<file path="config.mk">
export PLATFORM = asap7
export DESIGN_NAME = seg7_output_scanner
export DESIGN_NICKNAME = d
export VERILOG_FILES = /design/src/rtl/seg7_pkg.sv /design/src/rtl/hex_to_seg7.sv /design/src/rtl/seg7_output_scanner.sv
export SDC_FILE = /design/constraint.sdc
export NUM_CORES = 1
export LEC_CHECK = 0
export BUFFER_PORTS_ARGS = -buffer_cell BUFx2_ASAP7_75t_R
export CORE_ASPECT_RATIO = 1.75
export CORE_MARGIN = 1.5
export CORE_UTILIZATION = 50
export CORNER = TC
export DETAILED_ROUTE_END_ITERATION = 8
export PLACE_DENSITY = 0.86
export SETUP_SLACK_MARGIN = 2.0
export SLEW_MARGIN = 25
export SYNTH_ARGS = -nofsm -noshare
export SYNTH_HDL_FRONTEND = slang
export SYNTH_HIERARCHICAL = 1
export SYNTH_MINIMUM_KEEP_SIZE = 0
export SYNTH_SLANG_ARGS = --single-unit
export TNS_END_PERCENT = 20
</file>
<file path="constraint.sdc">
# times in ps, capacitances in fF
create_clock -name clk -period 480 [get_ports clk]
set_input_delay 72 -clock clk [delete_from_list [all_inputs] [get_ports clk]]
set_output_delay 72 -clock clk [all_outputs]
set_load 0.5 [all_outputs]
</file>
<file path="src/rtl/seg7_pkg.sv">
// Shared types and constants for the 7-segment output scanner.
// Holds the scan state enum, digit sizing and the hex-to-segment table.
package seg7_pkg;

   typedef enum logic {
      SHOW,
      BLANK
   } state_e;

   localparam int NUM_DIGITS = 4;
   localparam int IDX_W      = 2;

   localparam logic [6:0] SEG_BLANK = 7'h7F;

   // Active-low {g,f,e,d,c,b,a}; entry [n] is hex digit n.
   localparam logic [15:0][6:0] SEG_LUT = {
      7'h0E, 7'h06, 7'h21, 7'h46,
      7'h03, 7'h08, 7'h10, 7'h00,
      7'h78, 7'h02, 7'h12, 7'h19,
      7'h30, 7'h24, 7'h79, 7'h40
   };

endpackage

</file>
<file path="src/rtl/hex_to_seg7.sv">
// Combinational 4-bit hex to active-low 7-segment decoder.
// Ports: nib_i (hex nibble), seg_o ({g,f,e,d,c,b,a}, active-low).
module hex_to_seg7
   import seg7_pkg::*;
(
   input  logic [3:0] nib_i,
   output logic [6:0] seg_o
);

   assign seg_o = SEG_LUT[nib_i];

endmodule

</file>
<file path="src/rtl/seg7_output_scanner.sv">
// Latches the CPU output value and scans it as 4 hex digits with an
// inter-digit blank cycle; drives LEDs with the PC low byte.
// Ports: clk, reset (sync, active-high), data_in/data_valid (value
// capture), pc_in (LED source), freeze (hold value and LEDs),
// seg_n/dp_n/an_n (active-low display), led, shown_value (latched value).
// Optional build macro: SEG7_LEADING_ZERO_BLANK_EN blanks leading zeros.
module seg7_output_scanner
   import seg7_pkg::*;
#(
   parameter int REFRESH_DIV = 50000,
   parameter int NUM_DIGITS_P = NUM_DIGITS
)(
   input  logic        clk,
   input  logic        reset,
   input  logic [15:0] data_in,
   input  logic        data_valid,
   input  logic [7:0]  pc_in,
   input  logic        freeze,
   output logic [6:0]  seg_n,
   output logic        dp_n,
   output logic [3:0]  an_n,
   output logic [7:0]  led,
   output logic [15:0] shown_value
);

   localparam int CW = (REFRESH_DIV > 1) ? $clog2(REFRESH_DIV) : 1;
   localparam logic [CW-1:0] CNT_LAST = CW'(REFRESH_DIV - 1);

   state_e           state_q, state_d;
   logic [IDX_W-1:0] idx_q, idx_d;
   logic [CW-1:0]    cnt_q, cnt_d;
   logic [15:0]      value_q, value_d;
   logic [7:0]       led_q, led_d;
   logic [3:0]       an_q, an_d;
   logic [6:0]       seg_q, seg_d;
   logic             dp_q, dp_d;
   logic [3:0]       nib;
   logic [6:0]       dec;
   logic             lz_blank;

   hex_to_seg7 u_dec (
      .nib_i (nib),
      .seg_o (dec)
   );

   // Nibble is taken from next-cycle value and index so a capture
   // shows on the lit digit at the same edge.
   assign nib = value_d[{idx_d, 2'b00} +: 4];

`ifdef SEG7_LEADING_ZERO_BLANK_EN
   logic [IDX_W-1:0] msd;

   always_comb begin
      msd = '0;
      if (value_d[15:12] != 4'h0)     msd = 2'd3;
      else if (value_d[11:8] != 4'h0) msd = 2'd2;
      else if (value_d[7:4] != 4'h0)  msd = 2'd1;
      lz_blank = (idx_d > msd);
   end
`else
   assign lz_blank = 1'b0;
`endif

   always_comb begin
      state_d = state_q;
      idx_d   = idx_q;
      cnt_d   = cnt_q;
      value_d = value_q;
      led_d   = led_q;
      an_d    = 4'b1111;
      seg_d   = SEG_BLANK;
      dp_d    = 1'b1;

      if (data_valid && !freeze) value_d = data_in;
      if (!freeze)               led_d   = pc_in;

      unique case (state_q)
         BLANK: begin
            state_d = SHOW;
            idx_d   = idx_q + 2'd1;
            cnt_d   = '0;
         end
         SHOW: begin
            if (cnt_q == CNT_LAST) begin
               state_d = BLANK;
               cnt_d   = '0;
            end else begin
               cnt_d = cnt_q + 1'b1;
            end
         end
         default: state_d = BLANK;
      endcase

      if (state_d == SHOW) begin
         an_d  = ~(4'b0001 << idx_d);
         seg_d = lz_blank ? SEG_BLANK : dec;
         dp_d  = !((idx_d == 2'd0) && freeze);
      end
   end

   always_ff @(posedge clk) begin
      if (reset) begin
         state_q <= BLANK;
         idx_q   <= 2'd3;
         cnt_q   <= '0;
         value_q <= '0;
         led_q   <= '0;
         an_q    <= 4'b1111;
         seg_q   <= SEG_BLANK;
         dp_q    <= 1'b1;
      end else begin
         state_q <= state_d;
         idx_q   <= idx_d;
         cnt_q   <= cnt_d;
         value_q <= value_d;
         led_q   <= led_d;
         an_q    <= an_d;
         seg_q   <= seg_d;
         dp_q    <= dp_d;
      end
   end

   assign an_n        = an_q;
   assign seg_n       = seg_q;
   assign dp_n        = dp_q;
   assign led         = led_q;
   assign shown_value = value_q;

endmodule

</file>
<file path="asap7_excerpts/config.mk">
# Some lines of asap7/config.mk
# The design's config.mk overrides what is set with ?=.
export DONT_USE_CELLS          = *x1p*_ASAP7* *xp*_ASAP7*
export DONT_USE_CELLS          += SDF* ICG*
export IO_PLACER_H             ?= M4
export IO_PLACER_V             ?= M5
export PLACE_DENSITY ?= 0.60
export MIN_ROUTING_LAYER       ?= M2
export MIN_CLK_ROUTING_LAYER   ?= M4
export MAX_ROUTING_LAYER       ?= M7
</file>
<file path="asap7_excerpts/tech.lef">
# Some lines of asap7/lef/asap7_tech_1x_201209.lef
LAYER M2
  TYPE ROUTING ;
  DIRECTION HORIZONTAL ;
  WIDTH 0.018 ;
  PITCH 0.045 0.036 ;
END M2
LAYER M3
  TYPE ROUTING ;
  DIRECTION VERTICAL ;
  PITCH 0.036 ;
  WIDTH 0.018 ;
END M3
LAYER M4
  TYPE ROUTING ;
  DIRECTION HORIZONTAL ;
  PITCH 0.048 ;
  WIDTH 0.024 ;
END M4
LAYER M5
  TYPE ROUTING ;
  DIRECTION VERTICAL ;
  PITCH 0.048 ;
  WIDTH 0.024 ;
END M5
LAYER M6
  TYPE ROUTING ;
  DIRECTION HORIZONTAL ;
  PITCH 0.064 ;
  WIDTH 0.032 ;
END M6
LAYER M7
  TYPE ROUTING ;
  DIRECTION VERTICAL ;
  PITCH 0.064 ;
  WIDTH 0.032 ;
  TYPE ROUTING ;
  DIRECTION VERTICAL ;
END M7
# Some lines of asap7/lef/asap7sc7p5t_28_R_1x_220121a.lef
SITE asap7sc7p5t
  CLASS CORE ;
  SIZE 0.054 BY 0.270 ;
END asap7sc7p5t
</file>
<file path="asap7_excerpts/setRC.tcl">
# Some lines of asap7/setRC.tcl
# Resistance in kohm and capacitance in fF, per um of wire. Final timing uses extracted values instead.
set_layer_rc -layer M2 -resistance 4.62311E-02 -capacitance 1.84542E-01
set_layer_rc -layer M3 -resistance 3.63251E-02 -capacitance 1.53955E-01
set_layer_rc -layer M4 -resistance 2.03083E-02 -capacitance 1.89434E-01
set_layer_rc -layer M5 -resistance 1.93005E-02 -capacitance 1.71593E-01
set_layer_rc -layer M6 -resistance 1.18619E-02 -capacitance 1.76146E-01
set_layer_rc -layer M7 -resistance 1.25311E-02 -capacitance 1.47030E-01
set_wire_rc -signal -resistance 3.23151E-02 -capacitance 1.73323E-01
set_wire_rc -clock -resistance 5.13971E-02 -capacitance 1.44549E-01
</file>
<file path="asap7_excerpts/cells.lib">
/* Parts of the Liberty data used for synthesis and timing (excerpt, values as in the source). It
   holds, for a selection of cell families, the type with the most total area after synthesis (run
   1). Some cells of the worst setup path after synthesis (run 1) are included. Delay tables are
   given for some arcs of that path, cut to the rows and columns near its slews and loads. Where
   several tables fit an arc's edges, the slowest sets its delay; tables that set no delay on this
   path are left out. Further tables are examples, with their first few index points only. Units and
   nominal conditions, the same in each file, are given once. Everything else is left out. */
/* asap7/lib/NLDM/asap7sc7p5t_AO_RVT_TT_nldm_211120.lib.gz */
library (asap7sc7p5t_AO_RVT_TT_nldm_211120) {
  delay_model : table_lookup;
  capacitive_load_unit (1,ff);
  leakage_power_unit : "1pW";
  time_unit : "1ps";
  voltage_unit : "1V";
  input_threshold_pct_fall : 50;
  input_threshold_pct_rise : 50;
  nom_temperature : 25;
  nom_voltage : 0.7;
  output_threshold_pct_fall : 50;
  output_threshold_pct_rise : 50;
  slew_lower_threshold_pct_fall : 10;
  slew_lower_threshold_pct_rise : 10;
  slew_upper_threshold_pct_fall : 90;
  slew_upper_threshold_pct_rise : 90;
  operating_conditions (PVT_0P7V_25C) {
    process : 1;
    temperature : 25;
    voltage : 0.7;
  }
  lu_table_template (delay_template_7x7_x1) {
    variable_1 : input_net_transition;
    variable_2 : total_output_net_capacitance;
  }
  power_lut_template (power_template_7x7_x1) {
    variable_1 : input_transition_time;
    variable_2 : total_output_net_capacitance;
  }
  cell (AO21x1_ASAP7_75t_R) {
    area : 0.08748;
    leakage_power () {
      value : 121.333;
    }
    pin (Y) {
      direction : output;
      function : "(A1 * A2) + (B)";
      timing () {
        related_pin : "B";
        timing_sense : positive_unate;
        timing_type : combinational;
        when : "(!A1 * A2)";
        cell_rise (delay_template_7x7_x1) {
          index_1 ("10, 20, 40, 80");
          index_2 ("2.88, 5.76, 11.52");
          values ( \
            "24.4576, 35.9069, 58.6537", \
            "27.4473, 38.9215, 61.6826", \
            "31.7062, 43.225, 65.9805", \
            "37.377, 48.9099, 71.7842" \
          );
        }
      }
      internal_power () {
        related_pin : "B";
        when : "(!A1 * !A2)";
        rise_power (power_template_7x7_x1) {
          index_1 ("5, 10, 20");
          index_2 ("0.72, 1.44");
          values ( \
            "0.101072, 0.105126", \
            "0.096912, 0.100737", \
            "0.092836, 0.0960597" \
          );
        }
      }
    }
    pin (A1) {
      direction : input;
      capacitance : 0.556025;
    }
    pin (A2) {
      direction : input;
      capacitance : 0.57002;
    }
    pin (B) {
      direction : input;
      capacitance : 0.570737;
    }
  }
}
/* asap7/lib/NLDM/asap7sc7p5t_INVBUF_RVT_TT_nldm_220122.lib.gz */
library (asap7sc7p5t_INVBUF_RVT_TT_nldm_211120) {
  lu_table_template (delay_template_7x7_x1) {
    variable_1 : input_net_transition;
    variable_2 : total_output_net_capacitance;
  }
  cell (BUFx2_ASAP7_75t_R) {
    area : 0.0729;
    pin (Y) {
      direction : output;
      function : "A";
      timing () {
        related_pin : "A";
        timing_sense : positive_unate;
        timing_type : combinational;
        cell_rise (delay_template_7x7_x1) {
          index_1 ("5, 10, 20, 40, 80");
          index_2 ("1.44, 2.88, 5.76, 11.52");
          values ( \
            "17.1391, 20.4947, 26.5415, 38.1179", \
            "18.9382, 22.2233, 28.3809, 39.8884", \
            "22.2077, 25.515, 31.5351, 43.0399", \
            "27.6291, 31.04, 37.1229, 48.6769", \
            "34.9755, 38.488, 44.615, 56.2311" \
          );
        }
      }
    }
    pin (A) {
      direction : input;
      capacitance : 0.534279;
    }
  }
  cell (INVx1_ASAP7_75t_R) {
    area : 0.04374;
    leakage_power () {
      value : 51.1588;
    }
    pin (Y) {
      direction : output;
      function : "!A";
    }
    pin (A) {
      direction : input;
      capacitance : 0.619928;
    }
  }
  cell (INVx4_ASAP7_75t_R) {
    area : 0.08748;
    pin (Y) {
      direction : output;
      function : "!A";
      timing () {
        related_pin : "A";
        timing_sense : negative_unate;
        timing_type : combinational;
        cell_fall (delay_template_7x7_x1) {
          index_1 ("20, 40, 80");
          index_2 ("2.88, 5.76");
          values ( \
            "9.68742, 13.0611", \
            "12.6876, 17.405", \
            "16.5167, 23.0462" \
          );
        }
      }
    }
    pin (A) {
      direction : input;
      capacitance : 2.33645;
    }
  }
}
/* asap7/lib/NLDM/asap7sc7p5t_OA_RVT_TT_nldm_211120.lib.gz */
library (asap7sc7p5t_OA_RVT_TT_nldm_211120) {
  lu_table_template (delay_template_7x7_x1) {
    variable_1 : input_net_transition;
    variable_2 : total_output_net_capacitance;
  }
  cell (OA211x2_ASAP7_75t_R) {
    area : 0.11664;
    leakage_power () {
      value : 158.446;
    }
    pin (Y) {
      direction : output;
      function : "(A1 * B * C) + (A2 * B * C)";
    }
    pin (A1) {
      direction : input;
      capacitance : 0.488092;
    }
    pin (A2) {
      direction : input;
      capacitance : 0.516908;
    }
    pin (B) {
      direction : input;
      capacitance : 0.393812;
    }
    pin (C) {
      direction : input;
      capacitance : 0.404454;
    }
  }
  cell (OAI21x1_ASAP7_75t_R) {
    area : 0.11664;
    pin (Y) {
      direction : output;
      function : "(!A1 * !A2) + (!B)";
      timing () {
        related_pin : "A2";
        timing_sense : negative_unate;
        timing_type : combinational;
        cell_fall (delay_template_7x7_x1) {
          index_1 ("10, 20, 40, 80");
          index_2 ("0.72, 1.44");
          values ( \
            "9.15038, 11.2579", \
            "11.1191, 13.4981", \
            "14.0621, 16.9359", \
            "17.9028, 21.7487" \
          );
        }
      }
    }
    pin (A1) {
      direction : input;
      capacitance : 1.1124;
    }
    pin (A2) {
      direction : input;
      capacitance : 0.952497;
    }
    pin (B) {
      direction : input;
      capacitance : 1.25069;
    }
  }
}
/* asap7/lib/NLDM/asap7sc7p5t_SEQ_RVT_TT_nldm_220123.lib */
library (asap7sc7p5t_SEQ_RVT_TT_nldm_220123) {
  power_lut_template (passive_power_template_7x1) {
    variable_1 : input_transition_time;
  }
  cell (DFFHQNx1_ASAP7_75t_R) {
    area : 0.2916;
    leakage_power () {
      value : 229.737;
    }
    pin (QN) {
      direction : output;
      function : "IQN";
    }
    pin (CLK) {
      direction : input;
      capacitance : 0.474736;
      internal_power () {
        when : "(!D * !QN)";
        fall_power (passive_power_template_7x1) {
          index_1 ("5, 10");
          values ( \
            "0.573837, 0.570405" \
          );
        }
      }
    }
    pin (D) {
      direction : input;
      capacitance : 0.558822;
    }
    ff (IQN,IQNN) {
      clocked_on : "CLK";
      next_state : "!D";
    }
  }
}
/* asap7/lib/NLDM/asap7sc7p5t_SIMPLE_RVT_TT_nldm_211120.lib.gz */
library (asap7sc7p5t_SIMPLE_RVT_TT_nldm_211120) {
  lu_table_template (delay_template_7x7_x1) {
    variable_1 : input_net_transition;
    variable_2 : total_output_net_capacitance;
  }
  cell (AND2x4_ASAP7_75t_R) {
    area : 0.1458;
    pin (Y) {
      direction : output;
      function : "(A * B)";
      timing () {
        related_pin : "A";
        timing_sense : positive_unate;
        timing_type : combinational;
        cell_fall (delay_template_7x7_x1) {
          index_1 ("5, 10, 20, 40");
          index_2 ("2.88, 5.76");
          values ( \
            "19.2919, 22.3736", \
            "21.0385, 24.1266", \
            "24.7494, 27.8549", \
            "31.4456, 34.5488" \
          );
        }
      }
    }
    pin (A) {
      direction : input;
      capacitance : 1.02282;
    }
    pin (B) {
      direction : input;
      capacitance : 0.986417;
    }
  }
  cell (NAND2x1_ASAP7_75t_R) {
    area : 0.08748;
    pin (Y) {
      direction : output;
      function : "(!A) + (!B)";
      timing () {
        related_pin : "A";
        timing_sense : negative_unate;
        timing_type : combinational;
        cell_rise (delay_template_7x7_x1) {
          index_1 ("40, 80, 160");
          index_2 ("2.88, 5.76");
          values ( \
            "32.1452, 43.7216", \
            "43.9521, 58.3469", \
            "60.5689, 80.4883" \
          );
        }
      }
    }
    pin (A) {
      direction : input;
      capacitance : 0.990183;
    }
    pin (B) {
      direction : input;
      capacitance : 0.990331;
    }
  }
  cell (OR3x1_ASAP7_75t_R) {
    area : 0.08748;
    pin (Y) {
      direction : output;
      function : "(A) + (B) + (C)";
      timing () {
        related_pin : "B";
        timing_sense : positive_unate;
        timing_type : combinational;
        cell_fall (delay_template_7x7_x1) {
          index_1 ("5, 10");
          index_2 ("0.72, 1.44, 2.88");
          values ( \
            "27.4302, 31.0292, 36.947", \
            "28.5706, 32.1562, 38.094" \
          );
        }
      }
    }
    pin (A) {
      direction : input;
      capacitance : 0.591509;
    }
    pin (B) {
      direction : input;
      capacitance : 0.553062;
    }
    pin (C) {
      direction : input;
      capacitance : 0.553348;
    }
  }
}
</file>
======== Cells and area after synthesis (run 1), for the excerpt's cell types ========
cells by type
  cell                           number  area of all instances (um2)
  DFFHQNx1                       55      16.038
  AO21x1                         38      3.324
  OA211x2                        27      3.149
  INVx1                          47      2.056
  NAND2x1                        19      1.662
  OR3x1                          19      1.662
  BUFx2                          15      1.094
  OAI21x1                        4       0.467
  AND2x4                         2       0.292
  INVx4                          1       0.087
  types not in the excerpt (23)  89      9.317
  total                          316     39.147

======== Slew, load and delay along the worst setup path after synthesis (run 1) ========
No wires, ideal clock.
start of the path
  path kind ............................... input port to flip-flop
  input arrival ........................... 72.0 ps
arcs
  cell      arc    edge in and out  input transition (ps)  fanout  load (fF)  cell delay (ps)  arrival at the output (ps)
  BUFx2     A->Y   rise->rise       0.0                    9       4.61       22.3             94.3
  INVx1     A->Y   rise->fall       24.0                   10      5.85       29.5             123.8
  NAND2x1   A->Y   fall->rise       42.3                   6       4.59       39.8             163.6
  BUFx2     A->Y   rise->rise       51.6                   10      6.53       40.8             204.5
  OAI21x1   A2->Y  rise->fall       33.0                   1       0.91       13.7             218.2
  AOI211x1  A2->Y  fall->rise       14.9                   1       0.56       14.5             232.7
  AO21x1    B->Y   rise->rise       20.4                   8       6.53       42.0             274.7
  INVx4     A->Y   rise->fall       60.4                   5       4.17       17.2             291.9
  AND2x4    A->Y   fall->fall       19.6                   3       2.05       23.7             315.6
  AO32x1    A3->Y  fall->fall       8.6                    1       0.57       30.1             345.7
  AO21x2    B->Y   fall->fall       11.0                   1       0.55       24.7             370.5
  OR3x1     B->Y   fall->fall       8.5                    1       0.56       27.4             397.9
end of the path
  arrival ................................. 397.9 ps
  data required time ...................... 473.6 ps
  setup slack ............................. 75.8 ps

==> run metrics, run 1 <==
Nets=400; synthesized cell area=39.15 um2; CTS Sinks=55; Combinational Power Share=32.1%; Worst Path Class, Setup=reg -> reg; Seq pwr share=46.5%; Slew HR=51.46%; placed cell areas=45.18 um2; I/O Buffers=63; area of the core=75.32 um2; Die Span Y=14.70 um; pwr dens=7235 nW/um2; Leak=37.98 nW; Clock Power Share=21.4%; Total Routing Usage GR=6.991%; effective utilization at floorplan=51.97%; drt wl/cell=1.724 um; commonest non-fill, non-tap cell in the layout=BUFx2; CP endpoint kind=register; CP max FO=17; Final Power=0.3328 mW; Synth Instances=316; row count=42; Critical Path RT=537 ps; Clock Skew=3.567 ps; Clock Path Buffers=2; MaxCap Viol Count=0; # IOs=64; Finished Layout Cells=456; DRC=0; Die Wd=9.688 um; fmax=2.556 GHz; Routed Antenna Nets=0; WL final=786 um; vias in the first global route=2860; DIE AREA=142.5 um2; Mapped Nets=344; worst min path class=in -> reg; Tcrit/Tclk final=81.52%; Worst VDD drop=0.002058 V; worst skew pair latency=60 ps; via density per instance=6.268; post-route cell area=46.00 um2; Syn-to-layout area delta=17.51%; number of synthesized register bits=55; hold violation total from the final report=0; cts bufs inserted=5; minimum clock period=391.3 ps; Setup crit start kind=register; Unique masters post-synth=33; post-CTS setup buffer count=0; via count=2858; first-pass GRT wire length=1260 um; H-tree depth=2; Final setup violation count=0; Slew @ Worst Pin=155.3 ps; Cells after DPL=449; fraction of layout cells with a size suffix above 1=40.32%; Sw Share=28.97%; Post-Syn Area per Cell=0.1239 um2; final max-slew violation count=0; clk root buf=BUFx4; largest net degree at the start of global routing=28; WP data arrival=448 ps; unrepaired setup endpoints after global routing=false; DR iter-0 viols=68; worst hold margin=42.39 ps; Pint=0.2363 mW; final setup TNS=0 ps; gpl congestion=0.5115; GR Overflow Total=0; drt first pass iters=3; CTS Hold Bufs=0; post-synthesis sequential area ratio=40.97%; diode count=0; clock-pin slew on the worst setup and hold paths=29 ps; DP HPWL=633.8 um; status=complete, no violations; synth warn=33; post-CTS sizing=0; Net Switching=0.09641 mW; commonest non-fill, non-tap cells in the layout=BUFx2 (63), DFFHQNx1 (55), INVx1 (47); CTS tree=done
==> worst max-delay path, stage by stage (launching register included) <==
cell      delay, ps
DFFHQNx1         77
XNOR2x2          67
AND2x2           33
AO21x1           24
OAI22x1          15
OR2x2            38
INVx1            20
AND2x2           26
AO32x1           31
AO21x2           25
OR3x1            28
==> Yosys cell counts <==
master / count / area share (%)
OAI22x1: 3 / 1.1
AO21x1: 38 / 8.5
XNOR2x2: 3 / 1.2
OR2x2: 18 / 4.0
AOI211x1: 1 / 0.45
OR3x1: 19 / 4.2
INVx2: 1 / 0.15
AND5x2: 1 / 0.74
OA211x2: 27 / 8.0
AO21x2: 1 / 0.26
OR5x1: 1 / 0.30
AND2x2: 18 / 4.0
DFFHQNx1: 55 / 41
BUFx2: 15 / 2.8
AND4x1: 2 / 0.52
INVx4: 1 / 0.22
OR4x1: 3 / 0.78
MAJx2: 1 / 0.34
INVx1: 47 / 5.3
AND2x4: 2 / 0.74
AO221x1: 1 / 0.37
OAI21x1: 4 / 1.2
AO22x2: 1 / 0.37
NOR2x1: 5 / 1.1
XNOR2x1: 1 / 0.45
AND3x1: 17 / 3.8
BUFx3: 1 / 0.22
NAND2x1: 19 / 4.2
XOR2x2: 3 / 1.2
AO22x1: 4 / 1.3
AOI21x1: 1 / 0.30
AO32x1: 1 / 0.30
BUFx6f: 1 / 0.37
==> stage by stage <==
stage | setup slack, ps | utilization, %
after floorplan | 75.77 | -
after global placement | 43.89 | 59.99
after detailed placement | 37.80 | 59.99
after CTS | 92.15 | 61.07
after global routing | 75.82 | 61.07
final | 88.71 | 61.07
==> power by group through the flow <==
| stage | logic, mW | clock network, mW | registers (mW) |
|---|---|---|---|
| 3_3_place_gp | 0.105 | 0 | 0.160 |
| 4_1_cts | 0.107 | 0.0721 | 0.155 |
| 3_5_place_dp | 0.107 | 0 | 0.160 |
| 6_report | 0.107 | 0.0714 | 0.155 |
| 2_1_floorplan | 0.0882 | 0 | 0.160 |
| 5_1_grt | 0.113 | 0.0764 | 0.155 |
==> kinds of logic after synthesis <==
| kind of cell | after synthesis | share of synthesized area (%) |
|---|---|---|
| buffers and inverters | 66 | 9.013 |
| AOI/OAI and AO/OA | 82 | 22.23 |
| adders and majority gates | 1 | 0.3352 |
| xor gates and xnor gates | 7 | 2.905 |
| and+or+nand+nor | 105 | 24.54 |
| DFF | 55 | 40.97 |
==> per-layer routing <==
layer  wire length [um]  GRT usage, %  vias to the layer above  part of all wire (%)
M7                    0             0                        -                     0
M6                    0             0                        0                     0
M5                   47         3.141                        0                   6.0
M4                   61         2.463                       47                   7.8
M3                  432         16.13                      151                    55
M2                  245         11.87                     1495                    31
M1                    -             -                     1165                     -
==> state kept, by name, indices dropped and copies added, names as in the netlist <==
register     count
seg_n            7
dp_n             1
an_n             4
shown_value     16
cnt_q           16
state_q          1
idx_q            2
led              8
==> layout make-up <==
type | instances | area (um2)
Clock buffer | 6 | 0.7144
Timing Repair Buffer | 66 | 4.913
Inverter | 49 | 2.202
Sequential cell | 55 | 16.04
Fill cell | 415 | 29.32
Multi-Input combinational cell | 195 | 19.58
Tap cell | 84 | 2.449
Clock inverter | 1 | 0.1021
==> worst paths after layout <==
| kind | startpoint | end | slack (ps) | cells past startpoint |
|---|---|---|---|---|
| setup / recovery | state_q$_SDFF_PP1_ | seg_n[0]$_SDFF_PP1_ | 89 | 10 |
| setup reg to reg | state_q$_SDFF_PP1_ | seg_n[0]$_SDFF_PP1_ | 89 | 10 |
| hold reg to reg | cnt_q[14]$_SDFF_PP0_ | cnt_q[14]$_SDFF_PP0_ | 69 | 2 |
| hold / removal | data_in[9] | shown_value[9]$_SDFF_PP0_ | 42 | 2 |
No activity file was read; power rests on OpenSTA's default activity.
==> inputs of run 2 (changes only) <==
==> constraint.sdc (replaced) <==
# times in ps, capacitances in fF
create_clock -name clk -period 397 [get_ports clk]
set_input_delay 59.55 -clock clk [delete_from_list [all_inputs] [get_ports clk]]
set_output_delay 59.55 -clock clk [all_outputs]
set_load 0.5 [all_outputs]
==> run metrics, run 2 (synthesized netlist as in run 1, its figures left out) <==
Critical Path RT=455 ps (-82 ps); Nets=407 (+1.8%); effective utilization at floorplan=51.97% (unchanged); Final setup violation count=0 (unchanged); CP endpoint kind=register; CP max FO=15 (-2); drt first pass iters=3 (unchanged); Die Wd=9.688 um (unchanged); worst skew pair latency=60 ps (about the same); hold violation total from the final report=0 (unchanged); Clock Skew=3.807 ps (+0.2409 ps); Syn-to-layout area delta=19.22%; Total Routing Usage GR=6.828% (-0.16 points); I/O Buffers=63 (unchanged); row count=42 (unchanged); area taken by flip-flops and latches=16.05 um2 (about the same); final core utilization=61.96% (+0.89 points); largest net degree at the start of global routing=28 (unchanged); clk root buf=BUFx4; fraction of layout cells with a size suffix above 1=41.84% (+1.5 points); fmax=2.658 GHz (+4.0%); first-pass GRT wire length=1242 um (-1.4%); CP peak stage delay=73 ps (-4 ps); clock-pin slew on the worst setup and hold paths=29 ps (about the same); Slew @ Worst Pin=85.10 ps (-70.24 ps); DRC=0 (unchanged); # IOs=64 (unchanged); Leak=38.81 nW (+2.2%); min setup slack post-route=20.72 ps (-67.99 ps); worst hold margin=28.80 ps (-13.58 ps); Clock Path Buffers=2 (unchanged); WL final=762 um (-3.1%); gpl congestion=0.5338 (+4.4%); drt wl/cell=1.642 um (-4.7%); pwr dens=8624 nW/um2 (+19%); CP dominant cell by count=AND2x2; final setup TNS=0 ps (unchanged); status=complete, no violations; Die Span Y=14.70 um (unchanged); MaxCap Viol Count=0 (unchanged); DIE AREA=142.5 um2 (unchanged); minimum clock period=376.3 ps (-15.01 ps); DR iter-0 viols=41 (-40%); Setup crit start kind=register; CTS tree=done; diode count=0 (unchanged); Worst Path Class, Setup=reg -> reg; via count=2831 (-0.94%); Slowest cell on crit path=DFFHQNx2; unrepaired setup endpoints after global routing=false; via density per instance=6.101 (-2.7%); Final Power=0.4025 mW (+21%); CTS Sinks=55 (unchanged); area of the multi-input gates=19.58 um2 (unchanged); commonest non-fill, non-tap cell in the layout=BUFx2; WP data arrival=434 ps (-14 ps); Slew HR=73.40% (+22 points); Worst VDD drop=0.002368 V (+15%); worst path cell trace=XNOR2x2 > AND2x2 > AO21x1 > OAI22x1 > OR2x2 > INVx1 > AND2x2 > AO32x1 > AO21x2 > OR3x1; post-place setup slack=3.069 ps (-34.73 ps); Tcrit/Tclk final=94.78% (+13 points); vias in the first global route=2836 (-0.84%); cts bufs inserted=5 (unchanged); # fillers=394 (-5.1%); H-tree depth=2 (unchanged); commonest non-fill, non-tap cells in the layout=BUFx2 (64), DFFHQNx1 (54), INVx1 (47); DP HPWL=609.2 um (-3.9%); Routed Antenna Nets=0 (unchanged); area of the core=75.32 um2 (unchanged); final max-slew violation count=0 (unchanged); worst min path class=in -> reg; GR Overflow Total=0 (unchanged)
run 2: changes by cell type in the layout (fill, tap and decap cells not counted):
cell,before,now
BUFx3,2,8
DFFHQNx1,55,54
BUFx4f,0,1
BUFx2,63,64
BUFx6f,1,2
DFFHQNx2,0,1
BUFx10,1,0
run 2: path summary, 6_finish.rpt:
kind / start / endpoint / slack [ps] / depth (start not counted)
hold reg to reg: cnt_q[4]$_SDFF_PP0_ / cnt_q[4]$_SDFF_PP0_ / 70 / 2
setup reg to reg: state_q$_SDFF_PP1_ / seg_n[0]$_SDFF_PP1_ / 21 / 10
setup / recovery: state_q$_SDFF_PP1_ / seg_n[0]$_SDFF_PP1_ / 21 / 10
hold / removal: data_in[7] / shown_value[7]$_SDFF_PP0_ / 29 / 2
run 2: layout make-up:
| type | count | share of cell area (%) |
|---|---|---|
| multi-input combinational | 195 | 41.96 |
| sequential | 55 | 34.40 |
| timing repair buffer | 73 | 11.97 |
| tap | 84 | 5.248 |
| inverter | 49 | 4.717 |
| clock buffer | 7 | 1.500 |
| clock inverter | 1 | 0.2187 |
run 2: power by group:
part / internal [mW] / switching, mW
Clock: 0.0317 / 0.0520
Combinational: 0.0718 / 0.0600
Sequential: 0.181 / 0.00536
run 2: metal layers:
layer	vias to the layer above	wire, um	part of all wire, %	GRT usage, %
M1	1180	-	-	-
M2	1440	245	32	12.52
M3	162	400	52	14.81
M4	49	64	8.4	2.433
M5	0	51	6.7	3.316
M6	0	0	0	0
M7	-	0	0	0
run 2: repair_timing:
item	CTS	global route
setup endpoints to repair	0	2
resized for setup	0	1
setup buffers	0	4
hold buffers	0	0
run 2: metrics by stage:
step	instance area, um2	std cells
2_1_floorplan	39.15	316
3_3_place_gp	45.50	452
3_5_place_dp	45.50	452
4_1_cts	46.31	460
5_1_grt	46.67	464
6_report	46.67	464
run 2: worst max-delay path, delay by kind of cell (launching register included):
kind | cells | cell delay (ps)
simple gates | 4 | 122
xor+xnor | 1 | 61
flops | 1 | 73
buf+inv | 1 | 20
compound gates | 4 | 94
==> inputs of run 3 (changes only) <==
--- a/config.mk
+++ b/config.mk
@@ -5,13 +5,13 @@
 export SDC_FILE = /design/constraint.sdc
 export NUM_CORES = 1
 export LEC_CHECK = 0
-export BUFFER_PORTS_ARGS = -buffer_cell BUFx2_ASAP7_75t_R
 export CORE_ASPECT_RATIO = 1.75
 export CORE_MARGIN = 1.5
 export CORE_UTILIZATION = 50
 export CORNER = TC
 export DETAILED_ROUTE_END_ITERATION = 8
-export PLACE_DENSITY = 0.86
+export DONT_BUFFER_PORTS = 1
+export PLACE_DENSITY = 0.79
 export SETUP_SLACK_MARGIN = 2.0
 export SLEW_MARGIN = 25
 export SYNTH_ARGS = -nofsm -noshare
==> run metrics, run 3 (synthesized netlist as in run 1, its figures left out) <==
Die Span Y=14.70 um (unchanged); DIE AREA=142.5 um2 (unchanged); # IOs=64 (unchanged); DRC=0 (unchanged); H-tree depth=2 (unchanged); worst skew pair latency=61 ps (about the same); area of the core=75.32 um2 (unchanged); cts bufs inserted=5 (unchanged); largest net degree at the start of global routing=28 (unchanged); I/O Buffers=0 (-100%); post-CTS setup buffer count=0 (unchanged); DP HPWL=611.7 um (+0.41%); clk root buf=BUFx4; GR Overflow Total=0 (unchanged); effective utilization at floorplan=51.97% (unchanged); CTS Hold Bufs=0 (unchanged); CTS Sinks=55 (unchanged); CP max FO=17 (+2); Reg-to-Reg Start=state_q$_SDFF_PP1_; M3 wire len=414 um (+3.5%); pwr dens=9694 nW/um2 (+12%); commonest non-fill, non-tap cells in the layout=DFFHQNx1 (55), INVx1 (47), AO21x1 (38); minimum clock period=375.3 ps (-1.006 ps); commonest non-fill, non-tap cell in the layout=DFFHQNx1; Syn-to-layout area delta=6.854%; Finished Layout Cells=395 (-15%); row count=42 (unchanged); Clock Power Share=26.8% (+6.0 points); DR iter-0 viols=46 (+12%); post-route cell area=41.83 um2 (-10%); Hold Crit Depth=1 (-1); diode count=0 (unchanged); M4 wire len=68 um (+6.3%); final max-slew violation count=0 (unchanged); WL final=777 um (+2.0%); clock-pin slew on the worst setup and hold paths=32 ps (+3 ps); vias in the first global route=2539 (-10%); via count=2594 (-8.4%); Sw Share=28.69% (-0.48 points); Pint=0.2891 mW (+1.4%); drt wl/cell=1.967 um (+20%); Combinational Power Share=27.1% (-5.7 points); Worst VDD drop=0.002446 V (+3.3%); hold violation total from the final report=0 (unchanged); # fillers=384 (-2.5%); MaxCap Viol Count=0 (unchanged); Critical Path RT=457 ps (+2 ps); Slew @ Worst Pin=82.71 ps (-2.392 ps); unrepaired setup endpoints after global routing=false; WL M2=228 um (-6.9%); R2R Setup Slk=22 ps (about the same); placed cell areas=40.68 um2 (-11%); Tcrit/Tclk final=94.53% (-0.25 points); Net Switching=0.1163 mW (-0.91%); Setup crit start kind=register; Nets=338 (-17%); Seq pwr share=46.1% (-0.3 points); Routed Antenna Nets=0 (unchanged); final setup TNS=0 ps (unchanged); Cells after DPL=387 (-14%); worst reg2reg endpoint=seg_n[0]$_SDFF_PP1_; fraction of layout cells with a size suffix above 1=28.62% (-13 points); worst setup path startpoint=state_q$_SDFF_PP1_; WP data arrival=435 ps (about the same); Die Wd=9.688 um (unchanged); gpl congestion=0.5375 (+0.69%); fmax=2.665 GHz (+0.27%); R2R cell count=10 (unchanged); Leak=33.47 nW (-14%); CTS tree=done; drt first pass iters=2 (-1); CP endpoint kind=register; first-pass GRT wire length=1193 um (-3.9%); Clock Path Buffers=2 (unchanged); Slew HR=74.15% (+0.75 points); worst min path class=in -> reg; Final setup violation count=0 (unchanged); Worst Path Class, Setup=reg -> reg; status=complete, no violations; post-CTS sizing=0 (unchanged); Clock Skew=4.430 ps (+0.6228 ps); Final Power=0.4055 mW (+0.75%); via density per instance=6.567 (+7.6%); Total Routing Usage GR=6.813% (-0.015 points); CP endpoint=seg_n[0]$_SDFF_PP1_
==> run 3: cell count changes in the layout (fill, tap and decap cells not counted), sizes merged <==
| cell | before | now |
|---|---|---|
| INV | 50 | 51 |
| BUF | 80 | 10 |
==> run 3: metrics by stage <==
step	worst slack, ps	utilization (%)	hold WS [ps]
2_1_floorplan	5.220	-	66.78
3_3_place_gp	30.86	54.01	68.61
3_5_place_dp	26.37	54.01	70.42
4_1_cts	22.82	55.54	4.970
5_1_grt	12.50	55.54	2.630
6_report	21.73	55.54	6.393
==> run 3: worst min-delay path by stage <==
stage | slack (ps) | to | startpoint
3_5_place_dp | 70 | cnt_q[9]$_SDFF_PP0_ | cnt_q[9]$_SDFF_PP0_
2_1_floorplan | 67 | cnt_q[3]$_SDFF_PP0_ | cnt_q[3]$_SDFF_PP0_
5_1_grt | 3 | seg_n[2]$_SDFF_PP1_ | reset
6_report | 6 | seg_n[2]$_SDFF_PP1_ | reset
3_3_place_gp | 69 | cnt_q[3]$_SDFF_PP0_ | cnt_q[3]$_SDFF_PP0_
4_1_cts | 5 | state_q$_SDFF_PP1_ | reset
==> run 3: per-layer routing <==
metal	global-route usage [%]	up-vias	part of all wire, %
M7	0	-	0
M6	0	0	0
M5	3.723	0	8.6
M4	2.938	54	8.8
M3	15.29	131	53
M2	11.00	1367	29
M1	-	1042	-
==> run 3: worst max-delay path: stages, from the launching register on <==
cell and delay, ps:
DFFHQNx1 74, XNOR2x2 64, AND2x2 31, AO21x1 23, OAI22x1 14, OR2x2 37, INVx1 20, AND2x2 26
AO32x1 31, AO21x2 25, OR3x1 28
==> run 3: area by class of cell <==
class | instances | area [um2] | share of cell area [%]
tap | 84 | 2.449 | 5.856
clock buffer | 6 | 0.9477 | 2.266
inverter | 49 | 2.202 | 5.263
multi-input combinational | 195 | 19.58 | 46.81
clock inverter | 2 | 0.2041 | 0.4880
sequential | 55 | 16.04 | 38.34
timing repair buffer | 4 | 0.4082 | 0.9760
==> run 3: power by group through the flow <==
stage / clock, mW / combinational [mW] / sequential [mW]
floorplan: 0 / 0.107 / 0.193
global placement: 0 / 0.109 / 0.194
detailed placement: 0 / 0.110 / 0.194
CTS: 0.110 / 0.110 / 0.187
global route: 0.114 / 0.115 / 0.188
finish: 0.109 / 0.110 / 0.187
